[config.mk]
export PLATFORM = asap7
export DESIGN_NAME = rob_wb_arbiter
export DESIGN_NICKNAME = d
export VERILOG_FILES = /design/src/rtl/rob_wb_arbiter.sv
export SDC_FILE = /design/constraint.sdc
export NUM_CORES = 1
export LEC_CHECK = 0
export BUFFER_PORTS_ARGS = -buffer_cell BUFx2_ASAP7_75t_R
export CORE_ASPECT_RATIO = 1.25
export CORE_UTILIZATION = 30
export CORNER = WC
export DETAILED_ROUTE_END_ITERATION = 10
export GPL_ROUTABILITY_DRIVEN = 0
export MAX_ROUTING_LAYER = M5
export PLACE_DENSITY = 0.53
export SETUP_SLACK_MARGIN = 20.0
export SKIP_LAST_GASP = 1
export SLEW_MARGIN = 30
export SYNTH_ARGS = -nofsm -noshare
export SYNTH_HDL_FRONTEND = slang
export SYNTH_SLANG_ARGS = --single-unit
[constraint.sdc]
# times in ps, capacitances in fF
create_clock -name clk_i -period 720 [get_ports clk_i]
set_clock_uncertainty 15 [all_clocks]
set_input_delay 72 -clock clk_i [delete_from_list [all_inputs] [get_ports clk_i]]
set_output_delay 72 -clock clk_i [all_outputs]
set_load 2 [all_outputs]
[src/rtl/rob_wb_arbiter.sv]
// rob_wb_arbiter
// Shares the ROB's single writeback port between the out-of-order execution
// units (0 = ALU, 1 = LSU, 2 = branch). Each requester owns a one-entry
// holding buffer. A round-robin pointer picks one buffered completion per
// cycle, and that completion is driven to the ROB from a registered output
// stage. A flush discards everything that is buffered and silences the port,
// so no stale completion reaches a flushed ROB.

module rob_wb_arbiter #(
  parameter int NUM_REQ   = 3,
  parameter int ROB_IDX_W = 4
) (
  input  logic                           clk_i,
  input  logic                           rstn_i,
  input  logic                           flush_i,
  input  logic [NUM_REQ-1:0]             req_valid_i,
  output logic [NUM_REQ-1:0]             req_ready_o,
  input  logic [NUM_REQ*ROB_IDX_W-1:0]   req_rob_idx_i,
  input  logic [NUM_REQ*32-1:0]          req_result_i,
  input  logic [NUM_REQ*32-1:0]          req_new_pc_i,
  input  logic [NUM_REQ-1:0]             req_branch_taken_i,
  output logic                           valid_wb_o,
  output logic [ROB_IDX_W-1:0]           rob_entry_commit_o,
  output logic [31:0]                    result_o,
  output logic [31:0]                    new_pc_o,
  output logic                           branch_taken_o,
  output logic [$clog2(NUM_REQ+1)-1:0]   pending_o
);

  // Pointer width is kept at one bit or more, so a single-requester build
  // still elaborates.
  localparam int PTR_W = (NUM_REQ > 1) ? $clog2(NUM_REQ) : 1;
  localparam int CNT_W = $clog2(NUM_REQ + 1);

  // Holding buffers, one entry per requester
  logic [NUM_REQ-1:0]   r_buf_valid;
  logic [ROB_IDX_W-1:0] r_buf_idx    [NUM_REQ];
  logic [31:0]          r_buf_result [NUM_REQ];
  logic [31:0]          r_buf_new_pc [NUM_REQ];
  logic                 r_buf_taken  [NUM_REQ];

  // Round-robin pointer: the requester that is searched first
  logic [PTR_W-1:0]     r_rr_ptr;

  // Registered writeback stage
  logic                 r_valid_wb;
  logic [ROB_IDX_W-1:0] r_wb_idx;
  logic [31:0]          r_wb_result;
  logic [31:0]          r_wb_new_pc;
  logic                 r_wb_taken;
  logic [CNT_W-1:0]     r_pending;

  // Unpacked views of the flat request buses
  logic [ROB_IDX_W-1:0] w_in_idx    [NUM_REQ];
  logic [31:0]          w_in_result [NUM_REQ];
  logic [31:0]          w_in_new_pc [NUM_REQ];

  // Arbitration and next-state signals
  logic [PTR_W-1:0]     w_cand;
  logic                 w_grant_valid;
  logic [PTR_W-1:0]     w_grant_idx;
  logic [PTR_W-1:0]     w_rr_next;
  logic [NUM_REQ-1:0]   w_ready;
  logic [NUM_REQ-1:0]   w_accept;
  logic [NUM_REQ-1:0]   w_clear;
  logic [NUM_REQ-1:0]   w_buf_valid_nxt;
  logic [CNT_W-1:0]     w_pending_nxt;

  // Number of set bits in a requester mask
  function automatic logic [CNT_W-1:0] popcount(input logic [NUM_REQ-1:0] vec);
    logic [CNT_W-1:0] cnt;
    cnt = '0;
    for (int i = 0; i < NUM_REQ; i++) begin
      cnt = cnt + CNT_W'(vec[i]);
    end
    return cnt;
  endfunction

  // Slice the flat per-requester buses into arrays indexed by requester
  always_comb begin
    for (int i = 0; i < NUM_REQ; i++) begin
      w_in_idx[i]    = req_rob_idx_i[i*ROB_IDX_W +: ROB_IDX_W];
      w_in_result[i] = req_result_i[i*32 +: 32];
      w_in_new_pc[i] = req_new_pc_i[i*32 +: 32];
    end
  end

  // Ready depends only on buffer occupancy, flush and reset, never on
  // req_valid_i, so requesters can form valid from ready without a loop.
  always_comb begin
    for (int i = 0; i < NUM_REQ; i++) begin
      w_ready[i] = rstn_i && !flush_i && !r_buf_valid[i];
    end
  end

  assign req_ready_o = w_ready;

  // Round-robin search: scan from r_rr_ptr upward with wrap; the first
  // occupied buffer wins.
  always_comb begin
    w_cand        = '0;
    w_grant_valid = 1'b0;
    w_grant_idx   = '0;
    for (int k = 0; k < NUM_REQ; k++) begin
      w_cand = PTR_W'((32'(r_rr_ptr) + 32'(k)) % 32'(NUM_REQ));
      if (!w_grant_valid && r_buf_valid[w_cand]) begin
        w_grant_valid = 1'b1;
        w_grant_idx   = w_cand;
      end
    end
  end

  // After a grant, the pointer moves to the requester just past the winner
  always_comb begin
    w_rr_next = r_rr_ptr;
    if (w_grant_valid) begin
      if (w_grant_idx == PTR_W'(NUM_REQ - 1)) begin
        w_rr_next = '0;
      end else begin
        w_rr_next = w_grant_idx + PTR_W'(1);
      end
    end
  end

  // Buffer occupancy after this edge. A granted buffer is cleared, and an
  // accepted request sets its buffer. Both can never hit the same buffer in
  // one cycle, because a granted buffer is occupied and so shows not-ready.
  always_comb begin
    w_accept = req_valid_i & w_ready;
    w_clear  = '0;
    for (int i = 0; i < NUM_REQ; i++) begin
      w_clear[i] = w_grant_valid && (w_grant_idx == PTR_W'(i));
    end
    w_buf_valid_nxt = (r_buf_valid & ~w_clear) | w_accept;
    w_pending_nxt   = popcount(w_buf_valid_nxt);
  end

  // Buffer payloads load on accept. They carry no reset because r_buf_valid
  // qualifies every read of them.
  always_ff @(posedge clk_i) begin
    for (int i = 0; i < NUM_REQ; i++) begin
      if (w_accept[i]) begin
        r_buf_idx[i]    <= w_in_idx[i];
        r_buf_result[i] <= w_in_result[i];
        r_buf_new_pc[i] <= w_in_new_pc[i];
        r_buf_taken[i]  <= req_branch_taken_i[i];
      end
    end
  end

  // Occupancy, pointer and pending count. Reset comes first, then flush,
  // which drops every buffered completion and restarts the search at
  // requester 0.
  always_ff @(posedge clk_i) begin
    if (!rstn_i) begin
      r_buf_valid <= '0;
      r_rr_ptr    <= '0;
      r_pending   <= '0;
    end else if (flush_i) begin
      r_buf_valid <= '0;
      r_rr_ptr    <= '0;
      r_pending   <= '0;
    end else begin
      r_buf_valid <= w_buf_valid_nxt;
      r_rr_ptr    <= w_rr_next;
      r_pending   <= w_pending_nxt;
    end
  end

  // Writeback stage. The winner's fields are registered toward the ROB.
  // With no winner, the valid bit drops and the data fields hold their
  // previous values.
  always_ff @(posedge clk_i) begin
    if (!rstn_i) begin
      r_valid_wb  <= 1'b0;
      r_wb_idx    <= '0;
      r_wb_result <= '0;
      r_wb_new_pc <= '0;
      r_wb_taken  <= 1'b0;
    end else if (flush_i) begin
      r_valid_wb  <= 1'b0;
    end else if (w_grant_valid) begin
      r_valid_wb  <= 1'b1;
      r_wb_idx    <= r_buf_idx[w_grant_idx];
      r_wb_result <= r_buf_result[w_grant_idx];
      r_wb_new_pc <= r_buf_new_pc[w_grant_idx];
      r_wb_taken  <= r_buf_taken[w_grant_idx];
    end else begin
      r_valid_wb  <= 1'b0;
    end
  end

  assign valid_wb_o         = r_valid_wb;
  assign rob_entry_commit_o = r_wb_idx;
  assign result_o           = r_wb_result;
  assign new_pc_o           = r_wb_new_pc;
  assign branch_taken_o     = r_wb_taken;
  assign pending_o          = r_pending;

endmodule

==> results, run 1 <==
- The flow ran to the end, and the final reports show no timing, DRC or antenna violations.
- The number of fill cells is 2791.
- The simple-gate share of the synthesized area is 18.85%.
- TritonCTS built the clock tree.
- The worst register-to-register path begins at r_buf_valid[0].
- In this run the remaining antenna-violating nets after routing total 0.
- The iteration count of the initial detailed-routing pass is 4.
- The worst register-to-register path ends at result_o[24].
- The die covers 670.4 sq um.
- The first-pass GRT wire length is 6809 microns.
- Data arrives at the worst endpoint at 628 ps.
- The residual DRC count is 0.
- The leftover overflow at the end of global routing is 0.
- Data on the critical path is required at its endpoint by 820 ps.
- The post-cts resize count is 0.
- The startpoint type of the worst setup path is a flip-flop.
- The total area inside the core boundary comes to 564.4 sq um.
- The startpoint of the most critical hold path is req_valid_i[1].
- The share of flip-flops with an asynchronous set or reset after synthesis is 0%.
- The number of standard-cell rows in the floorplan is 98.
- The wire length reported by the detailed router is 4533 microns.
- The min-delay analysis places its worst path in the category primary input to flip-flop.
- The most instantiated library cell after synthesis is AO21x1_ASAP7_75t_R.
- The maximum root-to-sink buffer count is 3.
- The average wire per standard cell is 2.069 microns.
- The final-report setup violation count is 0.
- The largest family of logic cells by synthesized area is compound AO/OA/AOI/OAI gates.
- The hold violation total from the final report is 0.
- The worst setup path is captured at a flip-flop.
- Adding up every negative setup slack in the final design gives 0 ps.
- Detailed routing inserted a total of 13471 vias.
- The slack of the worst reg-to-reg path is 192 ps.
- The clock reaches the later pin of the worst-skew pair after 125 ps.
- The vertical die dimension is 28.70 microns.
- Global routing used 10.33% of the available tracks across all layers.
- The cell count after placement is 1732.
- The first routing iteration left 251 violations.
- The final non-filler cell total is 2191.
- The initial core utilization is 30.32%.
- The sequential cell area is 82.81 sq um.
- Once placement finished, the instance area stood at 191.3 sq um.
- For the worst flop-to-flop path, the logic depth is 6.
- The synthesized design contains 284 register bits.
- Cells with a size suffix above 1 make up 40.05% of the layout.
- Among all flip-flop cells after synthesis, the most frequent one is DFFHQNx1_ASAP7_75t_R.
- The leakage power of the design is 2789 nW.
- The number of antenna diodes in the final layout is 0.
- The maximum resistive drop on vdd is 2171 uV.
- Clock tree synthesis selected as its root buffer the cell BUFx8_ASAP7_75t_R.
- The biggest area contributor in the post-synthesis netlist is DFFHQNx1_ASAP7_75t_R.
- CTS saw 284 sinks.
- Power spread over the standard cell area amounts to 4365 nW/um^2.
- Of all nets on the critical path, the largest fanout is 25.
- After synthesis, the most frequently instantiated cells are AO21x1_ASAP7_75t_R, DFFHQNx1_ASAP7_75t_R, NOR2x1_ASAP7_75t_R, INVx1_ASAP7_75t_R, NAND2x1_ASAP7_75t_R.
- By area the synthesized netlist is led by DFFHQNx1_ASAP7_75t_R, AO21x1_ASAP7_75t_R, NOR2x1_ASAP7_75t_R.
- The width of the die is 23.36 microns.
- In this run the worst setup path begins at r_buf_valid[0].
- The hold-critical path depth is 3.
- Summing all multi-input logic gate instances after layout gives 72.61 sq um.
- After detailed routing, the number of vias per cell comes to 6.148.
- The number of global-route vias before repair is 12879.
- The number of CTS-inserted buffers is 18.
- Input and output buffers added on the ports amount to 287.
- The share of the cycle needed by the critical path after routing is 73.34%.
- The net count of the finished layout is 2200.
- After Yosys synthesis, XOR and XNOR cells account for 0% of the synthesized area.
- The fraction of the mapped netlist area in adder cells is 0.1960%.
- The signed area change from the synthesized netlist to the final layout is 34.91%.
- The final instance area is 230.8 sq um.
- Synthesis produced a netlist with a net count of 1542.
- Static timing analysis puts the maximum clock frequency at 1.894 GHz.
- During synthesis, Yosys emitted a total of 5 warnings.
- At the pin with the least slew margin, the transition time is 197.7 ps.
- The maximum number of pins on one net before global-route repair is 71.
- After synthesis the cells add up to 171.1 sq um.
- Setup repair after global routing left no endpoint under its margin.
- The number of max-slew violations in the final report is 0.
- The endpoint of the worst hold-timing path is r_buf_valid[1].
- The number of maximum-capacitance constraint violations is 0.
- Summed over all nets, the half-perimeter wirelength after detailed placement is 2960 microns.
- Of the synthesized area, sequential elements account for 48.40%.
- The average size of a mapped cell is 0.1288 sq um.
- Clock-pin slew was measured on the worst setup and hold paths at 22 ps.
- The critical setup path kind is flip-flop to flip-flop.
- Headroom to the max-slew limit came out at 38.21%.
- The total I/O pin count is 288.
- After technology mapping, the gate count stands at 1328.
- The final critical path time including I/O delays and setup is 528.0 ps.
- The number of distinct library cell variants in the gate-level netlist after synthesis is 26.
- CTS built an H-tree with a depth of 1.
- Summing the areas of all compound-gate instances in the mapped netlist gives 23.38% of the synthesized area.
- The top cell type's share of synthesized area is 48.40%.
-- through the flow --
stage                     utilization (%)  worst slack (ps)  hold WS (ps)  power [W]
after floorplan                         -             217.7         59.86  0.0006689
after global placement              33.79             191.1         87.41  0.0007087
after detailed placement            33.90             193.0         87.75  0.0007103
after CTS                           39.67             194.6        -38.80   0.001009
after global routing                40.90             172.9         5.510   0.001042
final                               40.90             192.0         13.88   0.001008
-- critical path, stage by stage, from the launching register on --
cell and delay (ps):
DFFHQNx1_ASAP7_75t_R 120, INVx2_ASAP7_75t_R 32, AO221x2_ASAP7_75t_R 117, BUFx5_ASAP7_75t_R 96, NAND2x1_ASAP7_75t_R 26, AO32x1_ASAP7_75t_R 49, AO21x1_ASAP7_75t_R 34
-- metal layers --
metal	part of all wire, %	global-route usage [%]	wire length (microns)	up-vias
M6	0	-	0	0
M7	0	-	0	-
M1	-	-	-	5636
M5	3.4	1.847	156	0
M2	41	17.86	1848	7058
M3	47	16.31	2123	637
M4	8.9	2.599	405	140
-- layout by cell type, fill, tap and decap left out, types with 2 or more instances in the layout --
master                netlist  routed
BUFx16f_ASAP7_75t_R         0      21
BUFx3_ASAP7_75t_R          20       3
AO21x2_ASAP7_75t_R         10      10
AND2x4_ASAP7_75t_R          4       4
NAND2x1_ASAP7_75t_R       140     140
BUFx2_ASAP7_75t_R          64     718
OA21x2_ASAP7_75t_R          4       4
DFFHQNx1_ASAP7_75t_R      284     284
BUFx12f_ASAP7_75t_R         2       2
BUFx6f_ASAP7_75t_R         14       7
NOR2x1_ASAP7_75t_R        207     207
BUFx8_ASAP7_75t_R           0       3
BUFx5_ASAP7_75t_R           0       7
AO21x1_ASAP7_75t_R        338     338
AND2x2_ASAP7_75t_R          4       4
AND3x1_ASAP7_75t_R          5       5
INVx1_ASAP7_75t_R         148     148
OA211x2_ASAP7_75t_R         2       2
BUFx4f_ASAP7_75t_R          1       4
AO32x1_ASAP7_75t_R         71      71
-- final cells by class --
cell class	instances	share of cell area, %
flip-flops and latches	284	35.88
multi-input cells	793	31.46
repair buffers	739	24.41
inverters	150	2.868
clock buffers	27	2.836
well taps	196	2.476
clock inverters	2	0.07580
-- power by group --
| part | internal [W] | switching, W | total [W] |
|---|---|---|---|
| clock network | 0.000147 | 0.000129 | 0.000276 |
| registers | 0.000466 | 0.0000441 | 0.000511 |
| logic | 0.000130 | 0.0000881 | 0.000220 |
-- logic make-up (layout without fill, tap and decap cells) --
family / count (synthesis) / count (layout)
adder cells (fa/ha/maj): 2 / 2
flip-flops: 284 / 284
AO/OA/AOI/OAI: 428 / 428
buffers and inverters: 251 / 918
AND/OR/NAND/NOR: 363 / 363
-- state kept, by name, indices dropped and copies added (netlist names) --
name	flops
pending_o	2
r_buf_taken	3
r_buf_idx	12
r_buf_new_pc	96
r_buf_valid	3
r_buf_result	96
new_pc_o	32
rob_entry_commit_o	4
result_o	32
valid_wb_o	1
r_rr_ptr	2
branch_taken_o	1
-- worst max path at each step --
| stage | endpoint |
|---|---|
| 2_1_floorplan | pending_o[0] |
| 3_3_place_gp | pending_o[0] |
| 3_5_place_dp | pending_o[0] |
| 4_1_cts | result_o[24] |
| 5_1_grt | new_pc_o[2] |
| 6_report | result_o[24] |
-- what timing repair did --
item | CTS | global route
setup buffers | 0 | 0
hold buffers | 354 | 67
endpoints found under the hold margin | 213 | 36
Note: power is estimated with default switching activity, not from simulation.
==> run 2: changes to the inputs <==
--- a/config.mk
+++ b/config.mk
@@ -12,7 +12,7 @@
 export DETAILED_ROUTE_END_ITERATION = 10
 export GPL_ROUTABILITY_DRIVEN = 0
 export MAX_ROUTING_LAYER = M5
-export PLACE_DENSITY = 0.53
+export PLACE_DENSITY = 0.54
 export SETUP_SLACK_MARGIN = 20.0
 export SKIP_LAST_GASP = 1
 export SLEW_MARGIN = 30
==> constraint.sdc (replaced) <==
# times in ps, capacitances in fF
create_clock -name clk_i -period 460 [get_ports clk_i]
set_clock_uncertainty 15 [all_clocks]
set_input_delay 46 -clock clk_i [delete_from_list [all_inputs] [get_ports clk_i]]
set_output_delay 46 -clock clk_i [all_outputs]
set_load 2 [all_outputs]
==> results, run 2 (same netlist as run 1, synthesis figures left out) <==
- The endpoint type of the worst setup path is a flip-flop.
- The required arrival time at the worst endpoint is 553 ps.
- The iteration count of the initial detailed-routing pass is 4.
- The fmax is 2.323 GHz.
- In this run the clock root is driven by a BUFx8_ASAP7_75t_R.
- The kind of cell with the highest combined delay along the critical path is compound AO/OA/AOI/OAI gates.
- The final antenna-violating net count is 0.
- The flow ran to the end, and the final reports show no timing, DRC or antenna violations.
- After global routing the overflow that remains totals 0.
- The path class of the tightest hold or removal check is primary input to flip-flop.
- The average wire per standard cell is 1.975 microns.
- The number of max-slew violations in the final report is 0.
- From bottom edge to top edge, the die measures 28.70 microns.
- The worst path meets setup with 29.46 ps of slack.
- In the layout the commonest cells are BUFx2_ASAP7_75t_R, AO21x1_ASAP7_75t_R, DFFHQNx1_ASAP7_75t_R.
- The largest registers in the layout are r_buf_new_pc: 96 flops, r_buf_result: 96 flops.
- The final-report setup violation count is 0.
- The wire length reported by the detailed router is 4808 microns.
- Across the VDD grid, the largest voltage drop is 4068 uV.
- The mean number of vias per cell is 6.092.
- The die covers 670.4 sq um.
- The count of buffers added on input and output ports is 287.
- In this run the number of H-tree levels came out at 1.
- The detailed router put a total of 1869 microns of wire on M2.
- Detailed routing placed a total of 450 microns of wire on M4.
- The wire-length estimate of the detail-placed layout is 3055 microns.
- The antenna cell count is 0.
- The number of fill cells is 2699.
- In the final timing run, aggregate negative setup slack is 0 ps.
- After detailed routing, the M3 layer carries 2314 microns of wire.
- Of the cells placed in the final design, the portion with a size suffix greater than 1 is 46.56%.
- Relative to the synthesized area, the layout overhead comes to 46.33%.
- The number of CTS-inserted buffers is 18.
- The first global-routing pass estimated 6989 microns of wire.
- The number of global-route vias before repair was 13316.
- STA classifies the critical path startpoint as a flip-flop.
- The highest cell delay on the worst timing path is 98 ps.
- Along the worst path, the maximum fanout reaches 4.
- The initial DRC count is 288.
- The number of buffer and inverter instances along the worst setup path is 2.
- The final instance area is 250.4 sq um.
- The final critical path time including I/O delays and setup is 430.5 ps.
- The normalized max-slew margin is 44.85%.
- Setup repair after global routing could not meet its margin everywhere.
- The number of standard-cell rows in the floorplan is 98.
- Data on the critical path arrives at its endpoint at 523 ps.
- The number of maximum-capacitance constraint violations is 0.
- The critical setup path kind is flip-flop to flip-flop.
- Once placement finished, the instance area stood at 194.0 sq um.
- After detailed routing, the number of remaining DRC violations is 0.
- Counting tap cells, the placed design contains a total of 1759 instances.
- For this design, the sink count on the clock tree is 284.
- The post-layout net count is 2441.
- The final non-filler cell total is 2434.
- Walking the worst path, the cells encountered are INVx1 > OA21x2 > OA21x2 > NAND2x1 > AO21x1 > FAx1 > INVx1 > AND3x1.
- The global-route usage over all layers is 10.50%.
- The core region is 564.4 sq um.
- The total I/O pin count is 288.
- The CTS tree is built.
- The largest individual stage delay along the critical path comes from the cell DFFHQNx1_ASAP7_75t_R.
- Clock-pin slew was measured on the worst setup and hold paths at 26 ps.
- The width of the die is 23.36 microns.
- The worst setup slack after placement is 3.500 ps.
- The leakage power of the design is 3119 nW.
- The total vias in the final route is 14829.
- The maximum number of pins on one net before global-route repair is 71.
- The hold violation total from the final report is 0.
- The later-pin clock latency in the skew report is 128 ps.
- The library cell used most frequently in the layout, excluding fill and tap cells, is BUFx2_ASAP7_75t_R.
- Dividing total power by cell area gives a power density of 6650 nW/um^2.
- The transition time at the pin with the least slew margin is 176.5 ps.
- Dividing the final minimum period by the clock period gives 93.60%.
- Once the floorplan was initialized, standard cells occupied 30.32% of the core.
- The clock passes through at most 3 buffers.
==> run 2: final timing paths <==
check | start | endpoint | slack (ps) | cells past startpoint
setup / recovery | r_rr_ptr[1] | pending_o[0] | 29 | 8
hold / removal | req_valid_i[1] | r_buf_valid[1] | 11 | 4
setup reg to reg | r_rr_ptr[1] | pending_o[0] | 29 | 8
hold reg to reg | r_buf_new_pc[2][12] | new_pc_o[12] | 82 | 2
==> run 2: worst min-delay path: stages <==
cell and delay [ps]:
BUFx2_ASAP7_75t_R 25, BUFx2_ASAP7_75t_R 30, BUFx2_ASAP7_75t_R 27, OA211x2_ASAP7_75t_R 46
==> run 2: per-layer routing <==
layer | up-vias | global-route usage (%) | share of wire, %
M5 | 0 | 2.030 | 3.6
M4 | 153 | 2.471 | 9.4
M7 | - | - | 0
M1 | 6120 | - | -
M2 | 7777 | 18.43 | 39
M3 | 779 | 16.39 | 48
M6 | 0 | - | 0
==> run 2: repair_timing <==
| item | CTS | global route |
|---|---|---|
| hold endpoints to repair | 215 | 146 |
| setup endpoints to repair | 58 | 121 |
| gates resized for setup | 3 | 35 |
| pin swaps | 2 | 5 |
| gates cloned | 0 | 1 |
| hold buffers | 361 | 273 |
| setup buffers | 6 | 3 |
==> run 2: final cells by class <==
cell class	count	area [sq um]	area share, %
Clock buffer	28	7.159	2.859
Clock inverter	3	0.5249	0.2096
Inverter	150	6.619	2.644
Multi-Input combinational cell	793	72.64	29.01
Sequential cell	284	82.81	33.08
Tap cell	196	5.715	2.283
Timing Repair Buffer	980	74.90	29.91
==> run 2: where the power goes <==
| part | internal, W | switching, W |
|---|---|---|
| sequential | 0.000729 | 0.0000688 |
| clock | 0.000257 | 0.000209 |
| combinational | 0.000245 | 0.000153 |
| total | 0.00123 | 0.000431 |
==> run 2: stage by stage <==
stage	hold WS, ps	util [%]	power [W]
3_5_place_dp	69.47	34.37	0.001115
5_1_grt	5.286	44.36	0.001720
6_report	11.42	44.36	0.001665
3_3_place_gp	69.29	34.37	0.001114
4_1_cts	-65.89	40.50	0.001634
2_1_floorplan	33.86	-	0.001048
==> run 3: changes to the inputs <==
==> constraint.sdc (replaced) <==
# times in ps, capacitances in fF
create_clock -name clk_i -period 385 [get_ports clk_i]
set_clock_uncertainty 15 [all_clocks]
set_input_delay 38.5 -clock clk_i [delete_from_list [all_inputs] [get_ports clk_i]]
set_output_delay 38.5 -clock clk_i [all_outputs]
set_load 2 [all_outputs]
==> results, run 3 (same netlist as run 1, synthesis figures left out) <==
- The tree is rooted in a BUFx8_ASAP7_75t_R.
- The worst setup path is launched from a flip-flop.
- The number of max-slew violations in the final report is 0.
- The critical path in this run is classified as flip-flop to flip-flop.
- During placement, the flow inserted port buffers numbering 287.
- Setup repair after global routing could not meet its margin everywhere.
- In the final layout, the share of cells above drive strength 1 is 47.42%.
- The leakage power of the design is 3314 nW.
- The total vias in the final route is 14865.
- After the last flow step, the layout net total stands at 2473.
- The mean number of vias per cell is 6.030.
- The number of global-route vias before repair came to 13424.
- IR analysis of the VDD net gives a maximum drop of 4773 uV.
- The maximum root-to-sink buffer count is 3.
- Entering global routing, the biggest net connects 71 pins.
- The largest registers in the layout are r_buf_new_pc: 96 flops, r_buf_result: 96 flops.
- After floorplanning, the core was sized to cover 564.4 sq um.
- The floorplan has 98 rows.
- During I/O placement, the number of pins put on the boundary was 288.
- Hold is met by 5.030 ps.
- The fmax is 2.291 GHz.
- The critical path arrival is 522 ps.
- The vertical die dimension is 28.70 microns.
- In the layout the commonest cells are BUFx2_ASAP7_75t_R, AO21x1_ASAP7_75t_R, DFFHQNx1_ASAP7_75t_R.
- The later pin in the worst-skew pair is clocked with a latency of 125 ps.
- Max-cap violations in this run came to 0.
- The hold violation total from the final report is 0.
- The HPWL after detailed placement is 3138 microns.
- The final critical path time including I/O delays and setup is 436.5 ps.
- After routing, the total negative slack on setup checks comes to -3391 ps.
- At the worst endpoint, the required time is 470 ps.
- For this block, the initial DRC count from the detailed router was 240.
- In this run, CTS created clock tree buffers numbering 18.
- Clock-pin slew was measured on the worst setup and hold paths at 23 ps.
- The clock net in this run drives a total of 284 sinks.
- The number of fill cells is 2541.
- The initial core utilization is 30.32%.
- Relative to the synthesized area, the layout overhead comes to 49.65%.
- The width of the die is 23.36 microns.
- The average wire per standard cell is 2.006 microns.
- The final-report setup violation count is 110.
- The repair_antennas step left the layout with diodes totalling 0.
- The final reports fail on setup timing.
- The die footprint is 670.4 sq um.
- In this run the power density over the cells is 7672 nW/um^2.
- The CTS tree is built.
- The final worst slack is -51.47 ps.
- The first detailed-routing pass ran for 4 iterations.
- In this run the number of H-tree levels came out at 1.
- The endpoint type of the worst setup path is a flip-flop.
- The flow ran to the end, but the final reports show violations.
- Along the worst path, the maximum fanout reaches 16.
- The worst hold path belongs to the class primary input to flip-flop.
- The worst pin sits at a relative slew slack of 55.63%.
- The library cell used most frequently in the layout, excluding fill and tap cells, is BUFx2_ASAP7_75t_R.
- The first-pass GRT wire length is 7044 microns.
- For this run, design rule violations remaining after detail routing come to 0.
- The wire length reported by the detailed router is 4944 microns.
- The global-route usage over all layers is 10.64%.
- The share of the cycle needed by the critical path after routing is 113.4%.
- The final antenna-violating net count is 0.
- For the pin with the worst max-slew slack, the measured transition is 142.0 ps.
- The leftover overflow at the end of global routing is 0.
[run 3: per-stage QoR]
stage	utilization (%)	worst slack [ps]	area [sq um]	instances	power, W
floorplan	-	-70.19	173.8	1328	0.001254
global placement	34.85	-56.97	196.7	1789	0.001335
detailed placement	34.85	-62.84	196.7	1789	0.001337
CTS	41.82	-54.05	236.0	2196	0.001937
global route	45.37	-70.83	256.0	2465	0.002025
finish	45.37	-51.47	256.0	2465	0.001964
[run 3: cell type report]
cell class	count	area, sq um	share of cell area [%]
multi-input combinational	793	72.68	28.39
tap	196	5.715	2.232
clock buffer	26	7.013	2.739
clock inverter	4	0.3499	0.1367
timing repair buffer	1012	80.83	31.57
inverter	150	6.634	2.591
sequential	284	82.81	32.34
[run 3: worst max-delay path: stages (launching register included)]
cell	delay [ps]
DFFHQNx1_ASAP7_75t_R	98
BUFx3_ASAP7_75t_R	41
OAI21x1_ASAP7_75t_R	15
AO221x2_ASAP7_75t_R	70
BUFx12f_ASAP7_75t_R	42
BUFx12f_ASAP7_75t_R	34
NAND2x1_ASAP7_75t_R	21
AO32x1_ASAP7_75t_R	37
AO21x1_ASAP7_75t_R	25
[run 3: routing by layer]
layer | up-vias | GRT usage [%] | wire length [microns]
M2 | 7757 | 18.36 | 1916
M6 | 0 | - | 0
M3 | 764 | 17.28 | 2458
M5 | 0 | 1.983 | 174
M7 | - | - | 0
M1 | 6183 | - | -
M4 | 161 | 2.009 | 395
[run 3: final timing paths]
| check | start | cells after the start | to | slack (ps) |
|---|---|---|---|---|
| worst min-delay path | flush_i | 5 | pending_o[0] | 5 |
| worst min register to register | r_buf_result[2][30] | 2 | result_o[30] | 80 |
| worst max-delay path | r_buf_valid[0] | 8 | result_o[8] | -51 |
| worst max register to register | r_buf_valid[0] | 8 | result_o[8] | -51 |
[run 3: timing repair]
| item | in CTS | in global routing |
|---|---|---|
| hold endpoints to repair | 215 | 214 |
| cloned | 4 | 0 |
| hold buffers | 367 | 265 |
| pin swaps | 5 | 5 |
| setup buffers | 6 | 4 |
| gates resized for setup | 85 | 11 |
| endpoints found under the setup margin | 279 | 265 |
[run 3: where the power goes]
group          total [W]  internal, W  switching [W]
Sequential      0.000955     0.000871      0.0000831
Clock           0.000549     0.000303       0.000246
Combinational   0.000460     0.000278       0.000180
Total            0.00196      0.00145       0.000509
